This run uses the IHP SG13G2 PDK with a modified .lib file. The gates' delay, capacitance and power values were changed, so the results differ from those of the original IHP SG13G2. The other PDK files (.lef, .gds, wire RC) are unchanged.

## src/rtl/and_operand_skid_pkg.sv

```systemverilog
// Shared definitions for the AND stage input buffer: occupancy states and operand width.
package and_operand_skid_pkg;

    localparam int AND_WIDTH = 2;

    typedef enum logic [1:0] {
        EMPTY = 2'd0,
        ONE   = 2'd1,
        FULL  = 2'd2
    } skid_state_t;

endpackage

```

## src/rtl/and_operand_skid.sv

```systemverilog
// Two-entry valid/ready skid buffer feeding operand pairs to the AND stage.
// in_ready is registered so upstream timing never sees out_ready combinationally.
module and_operand_skid
    import and_operand_skid_pkg::*;
#(
    parameter int WIDTH   = AND_WIDTH,
    parameter int COUNT_W = 16
) (
    input  logic               clk,
    input  logic               rst_n,
    input  logic               in_valid,
    output logic               in_ready,
    input  logic [WIDTH-1:0]   in_a,
    input  logic [WIDTH-1:0]   in_b,
    output logic               out_valid,
    input  logic               out_ready,
    output logic [WIDTH-1:0]   out_a,
    output logic [WIDTH-1:0]   out_b,
    output logic [COUNT_W-1:0] xfer_count
);

    skid_state_t        state_reg, state_next;
    logic [WIDTH-1:0]   main_a_reg, main_b_reg;
    logic [WIDTH-1:0]   skid_a_reg, skid_b_reg;
    logic               in_ready_reg;
    logic [COUNT_W-1:0] count_reg;

    logic in_fire, out_fire;
    logic load_main, load_skid, main_from_skid;

    assign in_fire  = in_valid & in_ready_reg;
    assign out_fire = out_valid & out_ready;

    always_comb begin
        state_next     = state_reg;
        load_main      = 1'b0;
        load_skid      = 1'b0;
        main_from_skid = 1'b0;
        case (state_reg)
            EMPTY: begin
                if (in_fire) begin
                    load_main  = 1'b1;
                    state_next = ONE;
                end
            end
            ONE: begin
                if (in_fire && out_fire) begin
                    load_main = 1'b1;
                end else if (in_fire) begin
                    load_skid  = 1'b1;
                    state_next = FULL;
                end else if (out_fire) begin
                    state_next = EMPTY;
                end
            end
            FULL: begin
                if (out_fire) begin
                    main_from_skid = 1'b1;
                    state_next     = ONE;
                end
            end
            default: state_next = EMPTY;
        endcase
    end

    // in_ready for next cycle is decided from the next state, keeping it a pure flop output.
    always_ff @(posedge clk or negedge rst_n) begin
        if (!rst_n) begin
            state_reg    <= EMPTY;
            in_ready_reg <= 1'b1;
            main_a_reg   <= '0;
            main_b_reg   <= '0;
            skid_a_reg   <= '0;
            skid_b_reg   <= '0;
            count_reg    <= '0;
        end else begin
            state_reg    <= state_next;
            in_ready_reg <= (state_next != FULL);
            if (load_main) begin
                main_a_reg <= in_a;
                main_b_reg <= in_b;
            end else if (main_from_skid) begin
                main_a_reg <= skid_a_reg;
                main_b_reg <= skid_b_reg;
            end
            if (load_skid) begin
                skid_a_reg <= in_a;
                skid_b_reg <= in_b;
            end
            if (in_fire) begin
                count_reg <= count_reg + COUNT_W'(1);
            end
        end
    end

    assign in_ready   = in_ready_reg;
    assign out_valid  = (state_reg != EMPTY);
    assign out_a      = main_a_reg;
    assign out_b      = main_b_reg;
    assign xfer_count = count_reg;

endmodule

```

## config.mk

```make
export PLATFORM = ihp-sg13g2
export DESIGN_NAME = and_operand_skid
export DESIGN_NICKNAME = d
export VERILOG_FILES = /design/src/rtl/and_operand_skid_pkg.sv /design/src/rtl/and_operand_skid.sv
export SDC_FILE = /design/constraint.sdc
export NUM_CORES = 1
export LEC_CHECK = 0
export CAP_MARGIN = 20
export CORE_AREA = 20 20 99 102
export DETAILED_ROUTE_END_ITERATION = 8
export DIE_AREA = 0 0 119 122
export DONT_BUFFER_PORTS = 1
export LIB_FILES = /design/modified/sg13g2_stdcell_typ_1p20V_25C.lib
export SKIP_CTS_REPAIR_TIMING = 1
export SYNTH_ARGS = -nofsm -noshare
export SYNTH_HDL_FRONTEND = slang
export SYNTH_SLANG_ARGS = --single-unit
```

## constraint.sdc

```tcl
create_clock -name clk -period 1.29 [get_ports clk]
set_input_delay 0.129 -clock clk [delete_from_list [all_inputs] [get_ports clk]]
set_output_delay 0.129 -clock clk [all_outputs]
set_load 0.01 [all_outputs]
```

## ihp-sg13g2_excerpts/config.mk

```make
# Some lines of ihp-sg13g2/config.mk
# A value set with ?= is a default, which the design's own settings replace.
export DONT_USE_CELLS += \
sg13g2_lgcp_1 \
sg13g2_sighold \
sg13g2_slgcp_1 \
sg13g2_dfrbp_2
export MIN_ROUTING_LAYER    ?= Metal2
export MAX_ROUTING_LAYER    ?= Metal5
```

## ihp-sg13g2_excerpts/tech.lef

```lef
# Some lines of ihp-sg13g2/lef/sg13g2_tech.lef
LAYER Metal2
  TYPE ROUTING ;
  DIRECTION VERTICAL ;
  PITCH 0.48 ;
  WIDTH 0.20 ;
END Metal2
LAYER Metal3
  TYPE ROUTING ;
  DIRECTION HORIZONTAL ;
  PITCH 0.42 ;
  WIDTH 0.20 ;
END Metal3
LAYER Metal4
  TYPE ROUTING ;
  DIRECTION VERTICAL ;
  PITCH 0.48 ;
  WIDTH 0.20 ;
END Metal4
LAYER Metal5
  TYPE ROUTING ;
  DIRECTION HORIZONTAL ;
  PITCH 0.42 ;
  WIDTH 0.20 ;
END Metal5
# Some lines of ihp-sg13g2/lef/sg13g2_stdcell.lef
SITE CoreSite
  CLASS CORE ;
  SIZE 0.48 BY 3.78 ;
END CoreSite
```

## ihp-sg13g2_excerpts/setRC.tcl

```tcl
# Some lines of ihp-sg13g2/setRC.tcl
# Resistance in kohm and capacitance in pF, per um of wire. Final timing uses extracted values instead.
set_layer_rc -layer Metal2 -resistance 2.53519E-03 -capacitance 1.69121E-04
set_layer_rc -layer Metal3 -resistance 1.54329E-03 -capacitance 1.82832E-04
set_layer_rc -layer Metal4 -resistance 6.31424E-04 -capacitance 1.66454E-04
set_layer_rc -layer Metal5 -resistance 6.84051E-04 -capacitance 8.57431E-05
set_wire_rc -signal -resistance 2.07259E-03 -capacitance 1.73072E-04
set_wire_rc -clock -resistance 2.48603E-03 -capacitance 1.44812E-04
```

## ihp-sg13g2_excerpts/modified/cells.lib

```liberty
/* modified .lib (not the original values) */
/* An excerpt, not the whole library; the values are the modified ones that the flow read. It holds,
   for a selection of cell families, the type with the most instances after synthesis of the first
   run. It also covers part of the worst setup path after layout of the first run. Delay tables are
   given for some arcs of that path, cut to the rows and columns near its slews and loads. Where
   several tables fit an arc's edges, the slowest sets its delay; tables that set no delay on this
   path are left out. Further tables are examples, with their first few index points only.
   Everything else is left out. */
/* /design/modified/sg13g2_stdcell_typ_1p20V_25C.lib (modified) */
library (sg13g2_stdcell_typ_1p20V_25C) {
  delay_model : table_lookup;
  capacitive_load_unit (1,pf);
  leakage_power_unit : "1pW";
  time_unit : "1ns";
  voltage_unit : "1V";
  nom_voltage : 1.2;
  power_lut_template (POWER_7x7ds1) {
    variable_1 : input_transition_time;
    variable_2 : total_output_net_capacitance;
  }
  lu_table_template (TIMING_DELAY_7x7ds1) {
    variable_1 : input_net_transition;
    variable_2 : total_output_net_capacitance;
  }
  power_lut_template (passive_POWER_7x1ds1) {
    variable_1 : input_transition_time;
  }
  cell (sg13g2_a22oi_1) {
    area : 10.8486;
    cell_leakage_power : 97.2055;
    pin (Y) {
      direction : "output";
      function : "!((A1*A2)+(B1*B2))";
      timing () {
        related_pin : "A1";
        timing_sense : negative_unate;
        timing_type : combinational;
        cell_rise (TIMING_DELAY_7x7ds1) {
          index_1 ("0.0186, 0.0966, 0.174");
          index_2 ("0.001, 0.0234, 0.039");
          values ( \
            "0.0843575, 0.289458, 0.430156", \
            "0.127964, 0.341415, 0.482695", \
            "0.153895, 0.384663, 0.527207" \
          );
        }
      }
    }
    pin (A1) {
      direction : "input";
      capacitance : 0.00276221;
      rise_capacitance : 0.00274171;
      fall_capacitance : 0.00278272;
    }
    pin (A2) {
      direction : "input";
      capacitance : 0.00275516;
      rise_capacitance : 0.00280088;
      fall_capacitance : 0.00270945;
    }
    pin (B1) {
      direction : "input";
      capacitance : 0.0027037;
      rise_capacitance : 0.00282579;
      fall_capacitance : 0.00258162;
    }
    pin (B2) {
      direction : "input";
      capacitance : 0.0026837;
      rise_capacitance : 0.00274012;
      fall_capacitance : 0.00262728;
    }
  }
  cell (sg13g2_and4_1) {
    area : 14.5152;
    cell_leakage_power : 113.932;
    pin (X) {
      direction : "output";
      function : "(A*B*C*D)";
      timing () {
        related_pin : "A";
        timing_sense : positive_unate;
        timing_type : combinational;
        cell_rise (TIMING_DELAY_7x7ds1) {
          index_1 ("0.0186, 0.0966");
          index_2 ("0.001, 0.0234");
          values ( \
            "0.139953, 0.241879", \
            "0.176948, 0.279718" \
          );
        }
      }
    }
    pin (A) {
      direction : "input";
      capacitance : 0.00251196;
      rise_capacitance : 0.00249778;
      fall_capacitance : 0.00252613;
    }
    pin (B) {
      direction : "input";
      capacitance : 0.00264554;
      rise_capacitance : 0.00268208;
      fall_capacitance : 0.00260899;
    }
    pin (C) {
      direction : "input";
      capacitance : 0.00264066;
      rise_capacitance : 0.00268707;
      fall_capacitance : 0.00259425;
    }
    pin (D) {
      direction : "input";
      capacitance : 0.0026491;
      rise_capacitance : 0.00270551;
      fall_capacitance : 0.00259268;
    }
  }
  cell (sg13g2_buf_8) {
    area : 23.5872;
    cell_leakage_power : 325.564;
    pin (X) {
      direction : "output";
      function : "A";
      timing () {
        related_pin : "A";
        timing_sense : positive_unate;
        timing_type : combinational;
        cell_rise (TIMING_DELAY_7x7ds1) {
          index_1 ("0.0966, 0.174, 0.3294");
          index_2 ("0.001, 0.1872, 0.312");
          values ( \
            "0.16019, 0.286758, 0.361516", \
            "0.202252, 0.332178, 0.406775", \
            "0.263073, 0.400631, 0.474624" \
          );
        }
      }
    }
    pin (A) {
      direction : "input";
      capacitance : 0.00633868;
      rise_capacitance : 0.00644455;
      fall_capacitance : 0.00623281;
    }
  }
  cell (sg13g2_dfrbpq_1) {
    area : 48.9888;
    cell_leakage_power : 357.361;
    pin (Q) {
      direction : "output";
      function : "IQ";
    }
    pin (CLK) {
      direction : "input";
      capacitance : 0.00216035;
      rise_capacitance : 0.00231609;
      fall_capacitance : 0.00197865;
      internal_power () {
        rise_power (passive_POWER_7x1ds1) {
          index_1 ("0.0186, 0.0966, 0.174");
          values ( \
            "0.0122619, 0.0118332, 0.0118625" \
          );
        }
      }
    }
    pin (D) {
      direction : "input";
      capacitance : 0.0011073;
      rise_capacitance : 0.00109943;
      fall_capacitance : 0.00111518;
    }
    pin (RESET_B) {
      direction : "input";
      capacitance : 0.00396759;
      rise_capacitance : 0.00397534;
      fall_capacitance : 0.00396114;
    }
    ff (IQ,IQN) {
      clear : "RESET_B'";
      clocked_on : "CLK";
      next_state : "D";
    }
  }
  cell (sg13g2_dfrbpq_2) {
    area : 50.8032;
    pin (Q) {
      direction : "output";
      function : "IQ";
      timing () {
        related_pin : "CLK";
        timing_sense : non_unate;
        timing_type : rising_edge;
        cell_rise (TIMING_DELAY_7x7ds1) {
          index_1 ("0.0186, 0.0966");
          index_2 ("0.001, 0.0468");
          values ( \
            "0.217723, 0.311019", \
            "0.266536, 0.359821" \
          );
        }
      }
    }
    pin (CLK) {
      direction : "input";
      capacitance : 0.00216767;
      rise_capacitance : 0.00232367;
      fall_capacitance : 0.00198565;
    }
    pin (D) {
      direction : "input";
      capacitance : 0.00111016;
      rise_capacitance : 0.0011024;
      fall_capacitance : 0.00111793;
    }
    pin (RESET_B) {
      direction : "input";
      capacitance : 0.00400196;
      rise_capacitance : 0.00401004;
      fall_capacitance : 0.00399523;
    }
    ff (IQ,IQN) {
      clear : "RESET_B'";
      clocked_on : "CLK";
      next_state : "D";
    }
  }
  cell (sg13g2_inv_1) {
    area : 5.4432;
    cell_leakage_power : 26.4613;
    pin (Y) {
      direction : "output";
      function : "!(A)";
      timing () {
        related_pin : "A";
        timing_sense : negative_unate;
        timing_type : combinational;
        cell_rise (TIMING_DELAY_7x7ds1) {
          index_1 ("0.0186, 0.0966, 0.174");
          index_2 ("0.001, 0.0234");
          values ( \
            "0.0302301, 0.124798", \
            "0.0585551, 0.187247", \
            "0.0727052, 0.236714" \
          );
        }
      }
    }
    pin (A) {
      direction : "input";
      capacitance : 0.00306817;
      rise_capacitance : 0.00312354;
      fall_capacitance : 0.00301281;
    }
  }
  cell (sg13g2_mux2_1) {
    area : 18.144;
    cell_leakage_power : 142.877;
    pin (X) {
      direction : "output";
      function : "(!S*A0)+(S*A1)";
      timing () {
        related_pin : "A0";
        timing_sense : positive_unate;
        timing_type : combinational;
        cell_rise (TIMING_DELAY_7x7ds1) {
          index_1 ("0.0186, 0.0966, 0.174");
          index_2 ("0.001, 0.0234");
          values ( \
            "0.115866, 0.219437", \
            "0.16795, 0.272008", \
            "0.203392, 0.308761" \
          );
        }
      }
      internal_power () {
        related_pin : "S";
        rise_power (POWER_7x7ds1) {
          index_1 ("0.0186, 0.0966");
          index_2 ("0.001, 0.0234");
          values ( \
            "0.00816909, 0.00851163", \
            "0.00808689, 0.00841206" \
          );
        }
      }
    }
    pin (A0) {
      direction : "input";
      capacitance : 0.00233566;
      rise_capacitance : 0.00237133;
      fall_capacitance : 0.00229999;
    }
    pin (A1) {
      direction : "input";
      capacitance : 0.00242307;
      rise_capacitance : 0.0024586;
      fall_capacitance : 0.00238755;
    }
    pin (S) {
      direction : "input";
      capacitance : 0.00424226;
      rise_capacitance : 0.00428114;
      fall_capacitance : 0.00420339;
    }
  }
  cell (sg13g2_nand2_1) {
    area : 7.2576;
    cell_leakage_power : 48.7474;
    pin (Y) {
      direction : "output";
      function : "!(A*B)";
    }
    pin (A) {
      direction : "input";
      capacitance : 0.0024819;
      rise_capacitance : 0.00251777;
      fall_capacitance : 0.00244603;
    }
    pin (B) {
      direction : "input";
      capacitance : 0.00256118;
      rise_capacitance : 0.00266259;
      fall_capacitance : 0.00245977;
    }
  }
  cell (sg13g2_nand3_1) {
    area : 9.072;
    pin (Y) {
      direction : "output";
      function : "!(A*B*C)";
      timing () {
        related_pin : "C";
        timing_sense : negative_unate;
        timing_type : combinational;
        cell_fall (TIMING_DELAY_7x7ds1) {
          index_1 ("0.0186, 0.0966");
          index_2 ("0.001, 0.0234");
          values ( \
            "0.0731534, 0.246417", \
            "0.106103, 0.286417" \
          );
        }
      }
    }
    pin (A) {
      direction : "input";
      capacitance : 0.0024766;
      rise_capacitance : 0.00250754;
      fall_capacitance : 0.00244567;
    }
    pin (B) {
      direction : "input";
      capacitance : 0.00258816;
      rise_capacitance : 0.00267882;
      fall_capacitance : 0.0024975;
    }
    pin (C) {
      direction : "input";
      capacitance : 0.00256209;
      rise_capacitance : 0.00266621;
      fall_capacitance : 0.00245796;
    }
  }
  cell (sg13g2_nand4_1) {
    area : 10.8864;
    pin (Y) {
      direction : "output";
      function : "!(A*B*C*D)";
      timing () {
        related_pin : "C";
        timing_sense : negative_unate;
        timing_type : combinational;
        cell_fall (TIMING_DELAY_7x7ds1) {
          index_1 ("0.0186, 0.0966");
          index_2 ("0.001, 0.0234");
          values ( \
            "0.101363, 0.329106", \
            "0.134195, 0.367491" \
          );
        }
      }
    }
    pin (A) {
      direction : "input";
      capacitance : 0.00246909;
      rise_capacitance : 0.00249612;
      fall_capacitance : 0.00244204;
    }
    pin (B) {
      direction : "input";
      capacitance : 0.00258889;
      rise_capacitance : 0.002672;
      fall_capacitance : 0.00250577;
    }
    pin (C) {
      direction : "input";
      capacitance : 0.002605;
      rise_capacitance : 0.00269904;
      fall_capacitance : 0.00251096;
    }
    pin (D) {
      direction : "input";
      capacitance : 0.00257943;
      rise_capacitance : 0.00268429;
      fall_capacitance : 0.00247458;
    }
  }
  cell (sg13g2_nor2_1) {
    area : 7.2576;
    cell_leakage_power : 38.1448;
    pin (Y) {
      direction : "output";
      function : "!(A+B)";
    }
    pin (A) {
      direction : "input";
      capacitance : 0.00243254;
      rise_capacitance : 0.00240974;
      fall_capacitance : 0.00245534;
    }
    pin (B) {
      direction : "input";
      capacitance : 0.00233525;
      rise_capacitance : 0.00239422;
      fall_capacitance : 0.00227627;
    }
  }
  cell (sg13g2_nor4_2) {
    area : 21.7728;
    pin (Y) {
      direction : "output";
      function : "!(A+B+C+D)";
      timing () {
        related_pin : "B";
        timing_sense : negative_unate;
        timing_type : combinational;
        cell_rise (TIMING_DELAY_7x7ds1) {
          index_1 ("0.0966, 0.174, 0.3294");
          index_2 ("0.001, 0.0468");
          values ( \
            "0.214788, 0.66489", \
            "0.241703, 0.699501", \
            "0.278787, 0.765133" \
          );
        }
      }
    }
    pin (A) {
      direction : "input";
      capacitance : 0.0046071;
      rise_capacitance : 0.00455388;
      fall_capacitance : 0.00466032;
    }
    pin (B) {
      direction : "input";
      capacitance : 0.00457373;
      rise_capacitance : 0.00455985;
      fall_capacitance : 0.0045876;
    }
    pin (C) {
      direction : "input";
      capacitance : 0.00453765;
      rise_capacitance : 0.00456012;
      fall_capacitance : 0.00451518;
    }
    pin (D) {
      direction : "input";
      capacitance : 0.00442718;
      rise_capacitance : 0.00457494;
      fall_capacitance : 0.00427941;
    }
  }
  cell (sg13g2_o21ai_1) {
    area : 9.072;
    cell_leakage_power : 89.9144;
    pin (Y) {
      direction : "output";
      function : "!((A1+A2)*B1)";
      timing () {
        related_pin : "A1";
        timing_sense : negative_unate;
        timing_type : combinational;
        cell_rise (TIMING_DELAY_7x7ds1) {
          index_1 ("0.0186, 0.0966, 0.174");
          index_2 ("0.001, 0.0234, 0.039");
          values ( \
            "0.0755309, 0.252699, 0.374012", \
            "0.107744, 0.289316, 0.410949", \
            "0.128689, 0.320654, 0.442733" \
          );
        }
      }
    }
    pin (A1) {
      direction : "input";
      capacitance : 0.00293325;
      rise_capacitance : 0.00301384;
      fall_capacitance : 0.00285266;
    }
    pin (A2) {
      direction : "input";
      capacitance : 0.00290632;
      rise_capacitance : 0.00306896;
      fall_capacitance : 0.00274368;
    }
    pin (B1) {
      direction : "input";
      capacitance : 0.00279238;
      rise_capacitance : 0.00287067;
      fall_capacitance : 0.00271409;
    }
  }
  cell (sg13g2_or2_1) {
    area : 9.072;
    cell_leakage_power : 56.2985;
    pin (X) {
      direction : "output";
      function : "(A+B)";
      timing () {
        related_pin : "A";
        timing_sense : positive_unate;
        timing_type : combinational;
        cell_rise (TIMING_DELAY_7x7ds1) {
          index_1 ("0.0186, 0.0966, 0.174");
          index_2 ("0.001, 0.0234");
          values ( \
            "0.0884957, 0.192075", \
            "0.146843, 0.251244", \
            "0.18447, 0.290236" \
          );
        }
      }
    }
    pin (A) {
      direction : "input";
      capacitance : 0.00187625;
      rise_capacitance : 0.00186907;
      fall_capacitance : 0.00188342;
    }
    pin (B) {
      direction : "input";
      capacitance : 0.00174581;
      rise_capacitance : 0.00178521;
      fall_capacitance : 0.00170641;
    }
  }
  cell (sg13g2_xnor2_1) {
    area : 14.5152;
    cell_leakage_power : 95.4358;
    pin (Y) {
      direction : "output";
      function : "!(A^B)";
      timing () {
        related_pin : "B";
        timing_sense : positive_unate;
        timing_type : combinational;
        when : "A";
        cell_fall (TIMING_DELAY_7x7ds1) {
          index_1 ("0.0966, 0.174");
          index_2 ("0.001, 0.0234, 0.039");
          values ( \
            "0.159056, 0.30236, 0.400038", \
            "0.190864, 0.335939, 0.433584" \
          );
        }
      }
      internal_power () {
        related_pin : "B";
        rise_power (POWER_7x7ds1) {
          index_1 ("0.0186, 0.0966, 0.174");
          index_2 ("0.001, 0.0234, 0.039");
          values ( \
            "0.00890922, 0.00887219, 0.00867007", \
            "0.00853157, 0.00870813, 0.00866523", \
            "0.00853782, 0.00872375, 0.00866216" \
          );
        }
      }
    }
    pin (A) {
      direction : "input";
      capacitance : 0.00607153;
      rise_capacitance : 0.00610738;
      fall_capacitance : 0.00603569;
    }
    pin (B) {
      direction : "input";
      capacitance : 0.00549537;
      rise_capacitance : 0.00551838;
      fall_capacitance : 0.00547237;
    }
  }
}
```

(results with the modified .lib)
Cells and area after synthesis of the first run, for the excerpt's cell types
- instances and area (cell ; count ; total area (um2)):
    dfrbpq_1 ; 27 ; 1322.7
    xnor2_1 ; 14 ; 203.2
    nand2_1 ; 7 ; 50.8
    inv_1 ; 6 ; 32.7
    nand3_1 ; 5 ; 45.4
    o21ai_1 ; 5 ; 45.4
    mux2_1 ; 4 ; 72.6
    a22oi_1 ; 4 ; 43.4
    nor2_1 ; 4 ; 29.0
    nand4_1 ; 3 ; 32.7
    and4_1 ; 2 ; 29.0
    or2_1 ; 2 ; 18.1
    buf_8 ; 1 ; 23.6
    nor4_2 ; 1 ; 21.8
    types not in the excerpt (9) ; 13 ; 152.4
    total ; 98 ; 2122.7

Cell delays on the worst setup path of the routed design of the first run
Extracted parasitics: loads include the wires, and delays are computed at the effective capacitance, not at the whole load.
- path kind: register to register
- clock arrival at the launching flip-flop: 0.3320 ns
- arcs (cell ; arc ; edges ; wire delay to the input (ns) ; slew at the input (ns) ; fanout ; load (pF) ; arc delay (ns) ; output arrival (ns)):
    dfrbpq_2 ; CLK -> Q ; rise -> rise ; 0.0000 ; 0.0701 ; 2 ; 0.0084 ; 0.2650 ; 0.5970
    nand4_1 ; C -> Y ; rise -> fall ; 0.0001 ; 0.0416 ; 2 ; 0.0115 ; 0.2182 ; 0.8154
    nor4_2 ; B -> Y ; fall -> rise ; 0.0002 ; 0.2011 ; 1 ; 0.0078 ; 0.3167 ; 1.1322
    buf_8 ; A -> X ; rise -> rise ; 0.0001 ; 0.2212 ; 6 ; 0.0270 ; 0.2391 ; 1.3714
    nand3_1 ; C -> Y ; rise -> fall ; 0.0004 ; 0.0610 ; 1 ; 0.0082 ; 0.1481 ; 1.5199
    xnor2_1 ; B -> Y ; fall -> fall ; 0.0001 ; 0.1431 ; 1 ; 0.0027 ; 0.1892 ; 1.7092
- arrival: 1.7092 ns
- required time: 1.4656 ns
- path slack: -0.2436 ns

(results with the modified .lib)
==> out/results.tsv, run 1 <==
metric	value	unit
maxCapViolCount	0	
min_path_type	in -> async	
path_max_fanout	6	
hold_ws	-89.4	ps
fin_skew	9.48	ps
fin_setup_tns	-1880	ps
reg2regPathDepth	5	
drc_errors	0	
synth_top_area_share	62.3	%
core_area	5950	um2
endpoint_kind	register	
cts-root-buf	buf_4	
synth_top_area_cell	dfrbpq_1	
cts_tree	built	
tightest_slew	273	ps
antenna_left	0	
arrival	1710	ps
period_share	119	%
start_kind	register	
grt_pass1_vias	820	
dr_total_vias	790	
ys_ff_latch	27	
dieHeight	122	um
yosysMostFrequentCell	dfrbpq_1	
path_clk_slew	80	ps
cts_max_level	2	
status	finished with violations	
drv_fanout	0	
antenna_cells	0	
dp_hpwl	2770	um
worstReg2RegEnd	xfer_count[10]	
drt_iter0_markers	26	
die_width	119	um
n_tap_cell	0	
std_cell_rows	20	
numPortBuffers	0	
slew_viol_final	0	
overflow	0	
hold_viol_final	27	
powerDensity	1010	nW/um2
synthFlopType	dfrbpq_1	
num_io_pins	30	
clk_latency	340	ps
grt_pass1_wl	5430	um
setup_ws	-244	ps
finalPower	2.59	mW
p_leak	118	nW
netlist_area	2120	um2
rsz0062_at_grt	true	
syn_nets	106	
fmax	652	MHz
drtPass1Iterations	4	
slowest_stage	nor4_2	
final_nets	144	
synthTopCellsByCount	dfrbpq_1 (27), xnor2_1 (14), nand2_1 (7)	
r2r-start	xfer_count[4]	
routed_wl	3600	um
slew_headroom	89.1	%
yosysUniqueCellTypes	23	
gp_congestion	0.499	
utilization	42.9	%
fin_crit	1530	ps
setup_viol	14	
peakVddDrop	0.00630	V
placed_area	2270	um2
dieArea	14500	um2
worst-endpoint-required	1470	ps
tritoncts.num_buffers	5	
antenna_found_initial	0	
fill_cells	358	
wl_per_cell	26.3	um
synth-warning-count	1	
cpPeakStageDelay	320	ps
synth_area_leaders	dfrbpq_1 (62%), xnor2_1 (9.6%), mux2_1 (3.4%)	
viasPerCell	5.77	
violations	hold timing, setup timing	
postLayoutCellArea	2550	um2
grt.total_usage	3.57	%
grt_max_degree	28	
r2r_slack	-240	ps
netlist_instances	98	
ys_seq_area_share	62.3	%
drive_gt1_share	18.2	%
largest_reg_flops	16	
worstSetupPathType	reg -> reg	
start_util	35.7	%
syn_area_per_cell	21.7	um2
crit_chain	nand4_1 > nor4_2 > buf_8 > nand3_1 > xnor2_1	
clk_path_buf_depth	2	
cts_sinks	27	
area_growth	20.3	%
## logic make-up (layout without fill, tap and decap cells)
kind of cell	after synthesis	count (layout)	share of synthesized area (%)
XOR/XNOR	16	16	10.9
multiplexers	5	5	4.36
AO/OA/AOI/OAI	10	10	4.61
AND/OR/NAND/NOR	33	33	15.1
buffers and inverters	7	46	2.65
flip-flops	27	27	62.3
## worst max-delay path, delay by kind of cell, from the launching register on
| family | cells | cell delay (ps) |
|---|---|---|
| xor gates and xnor gates | 1 | 190 |
| DFF | 1 | 270 |
| buffers and inverters | 1 | 240 |
| and+or+nand+nor | 3 | 690 |
## area by class of cell
cell class | count | area [um2] | share of cell area (%)
inverters | 6 | 32.7 | 1.28
clock buffers | 8 | 96.2 | 3.76
multi-input cells | 64 | 773 | 30.3
flip-flops and latches | 27 | 1330 | 52.0
repair buffers | 32 | 325 | 12.7
## layer usage
metal / wire length (um) / GRT usage (%) / up-vias
Metal4: 33 / 0 / 0
Metal1: - / - / 435
Metal3: 1690 / 5.94 / 4
Metal2: 1880 / 8.76 / 351
Metal5: 0 / 0 / -
## metrics by stage
stage | hold slack [ps] | setup WS, ps | cells
final | -89.4 | -244 | 137
after global routing | -109 | -349 | 137
after CTS | -145 | -312 | 127
after detailed placement | 228 | -283 | 119
after global placement | 228 | -228 | 119
after floorplan | 216 | -106 | 98
## report_power, final
part	switching (mW)	internal, mW	total, mW
registers	0.101	1.64	1.75
logic	0.226	0.247	0.474
clock network	0.144	0.227	0.372
## worst max path at each step
stage / startpoint / endpoint / slack [ps] / cells past startpoint
3_5_place_dp: xfer_count[4] / xfer_count[10] / -280 / 4
3_3_place_gp: xfer_count[5] / xfer_count[7] / -230 / 4
6_report: xfer_count[4] / xfer_count[10] / -240 / 5
5_1_grt: xfer_count[3] / xfer_count[12] / -350 / 5
2_1_floorplan: in_ready / xfer_count[12] / -110 / 5
4_1_cts: xfer_count[5] / xfer_count[10] / -310 / 4
## cells in the final DEF, fill, tap and decap left out, types with 3 or more instances in the layout
cell type,count
a22oi_1,4
buf_2,4
buf_1,23
nand2_1,7
xnor2_1,14
nand4_1,3
dfrbpq_1,24
dlygate4sd3_1,6
mux2_1,4
nand3_1,5
inv_1,6
nor2_2,3
o21ai_1,5
dfrbpq_2,3
buf_4,5
(Power assumes the default switching activity.)
==> run 2, diff against run 1 <==
--- a/config.mk
+++ b/config.mk
@@ -8,5 +8,5 @@
 export CAP_MARGIN = 20
-export CORE_AREA = 20 20 99 102
+export CORE_AREA = 20 20 87 117
 export DETAILED_ROUTE_END_ITERATION = 8
-export DIE_AREA = 0 0 119 122
+export DIE_AREA = 0 0 107 137
 export DONT_BUFFER_PORTS = 1
==> constraint.sdc (replaced) <==
create_clock -name clk -period 1.67 [get_ports clk]
set_input_delay 0.167 -clock clk [delete_from_list [all_inputs] [get_ports clk]]
set_output_delay 0.167 -clock clk [all_outputs]
set_load 0.02 [all_outputs]
(results with the modified .lib)
==> run 2 against run 1 <==
Compared with the run above: the run ends with fanout limit unresolved; combinational power decreased by 24%; largest cell class unchanged; utilization decreased by 3.7 points; via count decreased by 7.2%; clock-buffer cell count decreased by 2; hold slack improved by 120 ps; wire length decreased by 5.1%; sequential power decreased by 22%; critical endpoint is now xfer_count[9]; cell area decreased by 7.0%.
==> out/results.tsv, run 2 (synthesis results as in run 1) <==
metric	value	unit	change
numPortBuffers	0		unchanged
viasPerCell	6.06		was 5.77
swShare	20.7	%	was 18.2%
tritoncts.num_buffers	5		unchanged
min_delay_path_depth	2		
worstSetupPathType	in -> async		was reg -> reg
r2r-start	in_ready		was xfer_count[4]
dieHeight	137	um	was 122 um
std_cell_rows	24		was 20
worst-endpoint-required	1540	ps	was 1470 ps
dp_slack	153	ps	was -283 ps
grt_pass1_wl	5130	um	was 5430 um
dieArea	14700	um2	was 14500 um2
clk_latency	340	ps	about the same
core_area	6050	um2	was 5950 um2
fin_crit	1600	ps	
endpoint_kind	async pin		was register
antenna_left	0		unchanged
fmax	625	MHz	
slew_headroom	58.8	%	was 89.1%
instances_no_fill	121		was 137
clk_path_buf_depth	2		unchanged
antenna_found_initial	0		unchanged
crit_chain	dlygate4sd3_1		was nand4_1 > nor4_2 > buf_8 > nand3_1 > xnor2_1
tightest_slew	1030	ps	was 273 ps
drive_gt1_share	8.26	%	was 18.2%
p_sw	0.414	mW	was 0.472 mW
reg2regPathDepth	4		was 5
period_share	95.8	%	
overflow	0		unchanged
p_leak	126	nW	was 118 nW
worstReg2RegEnd	out_a[0]		was xfer_count[10]
fin_skew	3.59	ps	was 9.48 ps
area_growth	11.9	%	was 20.3%
holdCritStartpoint	in_a[1]		
n_tap_cell	0		unchanged
p_clk_share	13.7	%	was 14.4%
maxCapViolCount	0		unchanged
path_max_fanout	27		was 6
start_util	35.1	%	was 35.7%
gp_congestion	0.517		was 0.499
num_io_pins	30		unchanged
start_kind	input pin		was register
fin_setup_tns	0	ps	was -1880 ps
placed_cells	108		was 119
powerDensity	840	nW/um2	was 1010 nW/um2
drt_iter0_markers	22		was 26
layout_common_cells	dfrbpq_1 (27), xnor2_1 (14), buf_1 (11)		was dfrbpq_1 (24), buf_1 (23), xnor2_1 (14)
die_width	107	um	was 119 um
antenna_cells	0		unchanged
violations	fanout limit		was hold timing, setup timing
slew_viol_final	0		unchanged
cts_tree	built		unchanged
cpPeakStageDelay	1300	ps	was 320 ps
drv_fanout	1		was 0
cts_max_level	2		unchanged
r2r_slack	130	ps	was -240 ps
power_frac_seq	68.2	%	was 67.4%
cts_sinks	27		unchanged
drc_errors	0		unchanged
final_nets	130		was 144
rsz0062_at_grt	true		unchanged
min_to	out_a[1]		
setup_ws	69.5	ps	was -244 ps
dp_hpwl	2650	um	was 2770 um
pwr-share-comb	18.1	%	was 18.3%
path_buf_inv	1		unchanged
drtPass1Iterations	4		unchanged
arrival	1470	ps	was 1710 ps
final_common_cell	dfrbpq_1		unchanged
min_path_type	in -> reg		was in -> async
setup_viol	0		was 14
dr_total_vias	733		was 790
grt_pass1_vias	761		was 820
grt.total_usage	3.39	%	was 3.57%
intPower	1.58	mW	was 2.12 mW
grt_max_degree	28		unchanged
cts-root-buf	buf_4		unchanged
hold_viol_final	0		was 27
wl_per_cell	28.2	um	was 26.3 um
largest_reg_flops	16		unchanged
path_clk_slew	70	ps	was 80 ps
peakVddDrop	0.00570	V	was 0.00630 V
finalPower	1.99	mW	was 2.59 mW
slowest_stage	dlygate4sd3_1		was nor4_2
routed_wl	3410	um	was 3600 um
status	finished with violations		unchanged
critical_path.top_delay_family	buffers and inverters		was simple AND/OR/NAND/NOR gates
[run 2: cell count changes in the layout (fill, tap and decap cells not counted), moves of 3 or more]
cell,delta
buf_1,-12
buf_2,-3
dfrbpq_1,+3
dfrbpq_2,-3
nor2_1,+3
nor2_2,-3
[run 2: layer usage]
metal | wire [um] | global-route usage [%] | vias to the layer above
Metal5 | 0 | 0 | -
Metal4 | 7 | 0 | 0
Metal3 | 1440 | 5.39 | 2
Metal2 | 1960 | 8.42 | 331
Metal1 | - | - | 400
[run 2: area by class of cell]
type / instances / area, um2
flip-flops and latches: 27 / 1320
inverters: 6 / 32.7
multi-input cells: 64 / 744
fillers: 368 / 3680
repair buffers: 18 / 194
clock buffers: 6 / 81.6
[run 2: worst max path at each step]
stage / from / end / slack, ps / cells after the start
2_1_floorplan: xfer_count[3] / xfer_count[10] / 200 / 4
3_3_place_gp: in_ready / out_a[0] / 180 / 4
3_5_place_dp: in_ready / xfer_count[10] / 150 / 4
4_1_cts: in_ready / xfer_count[10] / 130 / 4
5_1_grt: in_ready / xfer_count[12] / -20 / 4
6_report: rst_n / xfer_count[9] / 70 / 1
[run 2: power groups by stage]
| stage | Combinational [mW] | Sequential (mW) | Clock (mW) |
|---|---|---|---|
| 4_1_cts | 0.350 | 1.36 | 0.280 |
| 2_1_floorplan | 0.185 | 1.44 | 0 |
| 3_3_place_gp | 0.341 | 1.38 | 0 |
| 3_5_place_dp | 0.348 | 1.38 | 0 |
| 6_report | 0.362 | 1.36 | 0.272 |
| 5_1_grt | 0.400 | 1.38 | 0.302 |
[run 2: stage by stage]
stage	area, um2	hold WS, ps	utilization (%)
after global placement	2180	269	36.0
after floorplan	2120	254	-
after global routing	2380	21.8	39.2
final	2380	26.9	39.2
after detailed placement	2180	269	36.0
after CTS	2260	-101	37.4
==> run 3, diff against run 2 <==
clock period = 2 ns   (was 1.67 ns; I/O delays follow)
(results with the modified .lib)
==> run 3 against run 2 <==
Compared with the run above: the flow still finishes with violations (fanout limit); clock power down 15%; hold slack better by 10 ps; clock-buffer cell count unchanged; critical path type is now reg -> reg; critical endpoint is now xfer_count[10]; largest cell class unchanged.
==> out/results.tsv, run 3 (synthesis results as in run 1) <==
metric	value	unit	change
dieArea	14700	um2	unchanged
r2r_slack	310	ps	was 130 ps
p_clk_share	14.0	%	was 13.7%
cts-root-buf	buf_4		unchanged
swShare	21.2	%	was 20.7%
worstSetupPathType	reg -> reg		was in -> async
power_frac_seq	73.4	%	was 68.2%
holdCritStartpoint	in_b[1]		was in_a[1]
grt_pass1_wl	5490	um	was 5130 um
dr_total_vias	687		was 733
period_share	84.5	%	
peakVddDrop	0.00793	V	was 0.00570 V
final_nets	117		was 130
min_to	skid_b_reg[1]		was out_a[1]
worstReg2RegEnd	xfer_count[10]		was out_a[0]
grt.total_usage	3.64	%	was 3.39%
status	finished with violations		unchanged
pwr-share-comb	12.6	%	was 18.1%
path_max_fanout	6		was 27
antenna_left	0		unchanged
endpoint_kind	register		was async pin
p_sw	0.349	mW	was 0.414 mW
gp_congestion	0.516		was 0.517
hold_viol_final	0		unchanged
r2r-start	xfer_count[3]		was in_ready
die_width	107	um	unchanged
cts_max_level	2		unchanged
layout_common_cells	dfrbpq_1 (27), xnor2_1 (14), nand2_1 (7)		was dfrbpq_1 (27), xnor2_1 (14), buf_1 (11)
num_io_pins	30		unchanged
powerDensity	729	nW/um2	was 840 nW/um2
drt_iter0_markers	20		was 22
final_common_cell	dfrbpq_1		unchanged
largest_reg_flops	16		unchanged
drtPass1Iterations	3		was 4
min_delay_path_depth	1		was 2
antenna_cells	0		unchanged
setup_viol	0		unchanged
core_area	6050	um2	unchanged
antenna_found_initial	0		unchanged
worst-endpoint-required	2180	ps	was 1540 ps
grt_max_degree	28		unchanged
grt_pass1_vias	757		was 761
slew_viol_final	0		unchanged
maxCapViolCount	0		unchanged
slew_headroom	58.1	%	was 58.8%
wl_per_cell	33.4	um	was 28.2 um
min_path_type	in -> reg		unchanged
intPower	1.29	mW	was 1.58 mW
overflow	0		unchanged
dp_slack	304	ps	was 153 ps
reg2regPathDepth	4		unchanged
fin_crit	1690	ps	
dp_hpwl	2680	um	was 2650 um
dieHeight	137	um	unchanged
fin_skew	3.78	ps	was 3.59 ps
path_clk_slew	80	ps	was 70 ps
tightest_slew	1050	ps	was 1030 ps
routed_wl	3600	um	was 3410 um
rsz0062_at_grt	false		was true
numPortBuffers	0		unchanged
tritoncts.num_buffers	5		unchanged
arrival	1870	ps	was 1470 ps
drive_gt1_share	9.26	%	was 8.26%
clk_latency	340	ps	about the same
violations	fanout limit		unchanged
viasPerCell	6.36		was 6.06
start_util	35.1	%	unchanged
start_kind	register		was input pin
drv_fanout	1		unchanged
fmax	592	MHz	
std_cell_rows	24		unchanged
clk_path_buf_depth	2		unchanged
drc_errors	0		unchanged
setup_ws	310	ps	was 69.5 ps
fin_setup_tns	0	ps	unchanged
p_leak	129	nW	was 126 nW
area_growth	6.15	%	was 11.9%
n_tap_cell	0		unchanged
cts_sinks	27		unchanged
cts_tree	built		unchanged
-- run 3: worst max-delay path, cell delays in order (launching register included) --
cell and delay (ps):
dfrbpq_1 400, nand4_1 270, nor4_2 430, nand3_1 240
xnor2_1 190
-- run 3: worst max path at each step --
stage / from / to / slack [ps] / cells after the start
after detailed placement: xfer_count[3] / xfer_count[10] / 300 / 4
final: xfer_count[3] / xfer_count[10] / 310 / 4
after CTS: xfer_count[3] / xfer_count[10] / 290 / 4
after floorplan: xfer_count[3] / xfer_count[10] / 530 / 4
after global placement: xfer_count[3] / xfer_count[12] / 390 / 4
after global routing: xfer_count[3] / xfer_count[12] / 90 / 4
-- run 3: through the flow --
| stage | power, mW | cell area (um2) | instances | hold WS (ps) | util, % |
|---|---|---|---|---|---|
| final | 1.64 | 2250 | 108 | 37.1 | 37.2 |
| after global routing | 1.72 | 2250 | 108 | 3.62 | 37.2 |
| after CTS | 1.65 | 2190 | 104 | -75.1 | 36.2 |
| after detailed placement | 1.42 | 2110 | 98 | 298 | 34.8 |
| after global placement | 1.41 | 2110 | 98 | 302 | 34.8 |
| after floorplan | 1.35 | 2120 | 98 | 287 | - |
-- run 3: layout make-up --
| type | instances | area [um2] |
|---|---|---|
| fill | 377 | 3800 |
| sequential | 27 | 1320 |
| multi-input combinational | 64 | 744 |
| clock buffer | 6 | 81.6 |
| timing repair buffer | 5 | 72.6 |
| inverter | 6 | 32.7 |
-- run 3: power by group through the flow --
stage	clock, mW	combinational, mW	sequential (mW)
3_5_place_dp	0	0.193	1.23
2_1_floorplan	0	0.154	1.20
6_report	0.231	0.207	1.20
4_1_cts	0.243	0.197	1.21
5_1_grt	0.262	0.232	1.23
3_3_place_gp	0	0.187	1.22
-- run 3: routing by layer --
layer | GRT usage [%] | vias up | routed length, um
Metal1 | - | 374 | -
Metal2 | 9.08 | 313 | 2130
Metal3 | 5.75 | 0 | 1470
Metal4 | 0 | 0 | 0
Metal5 | 0 | - | 0
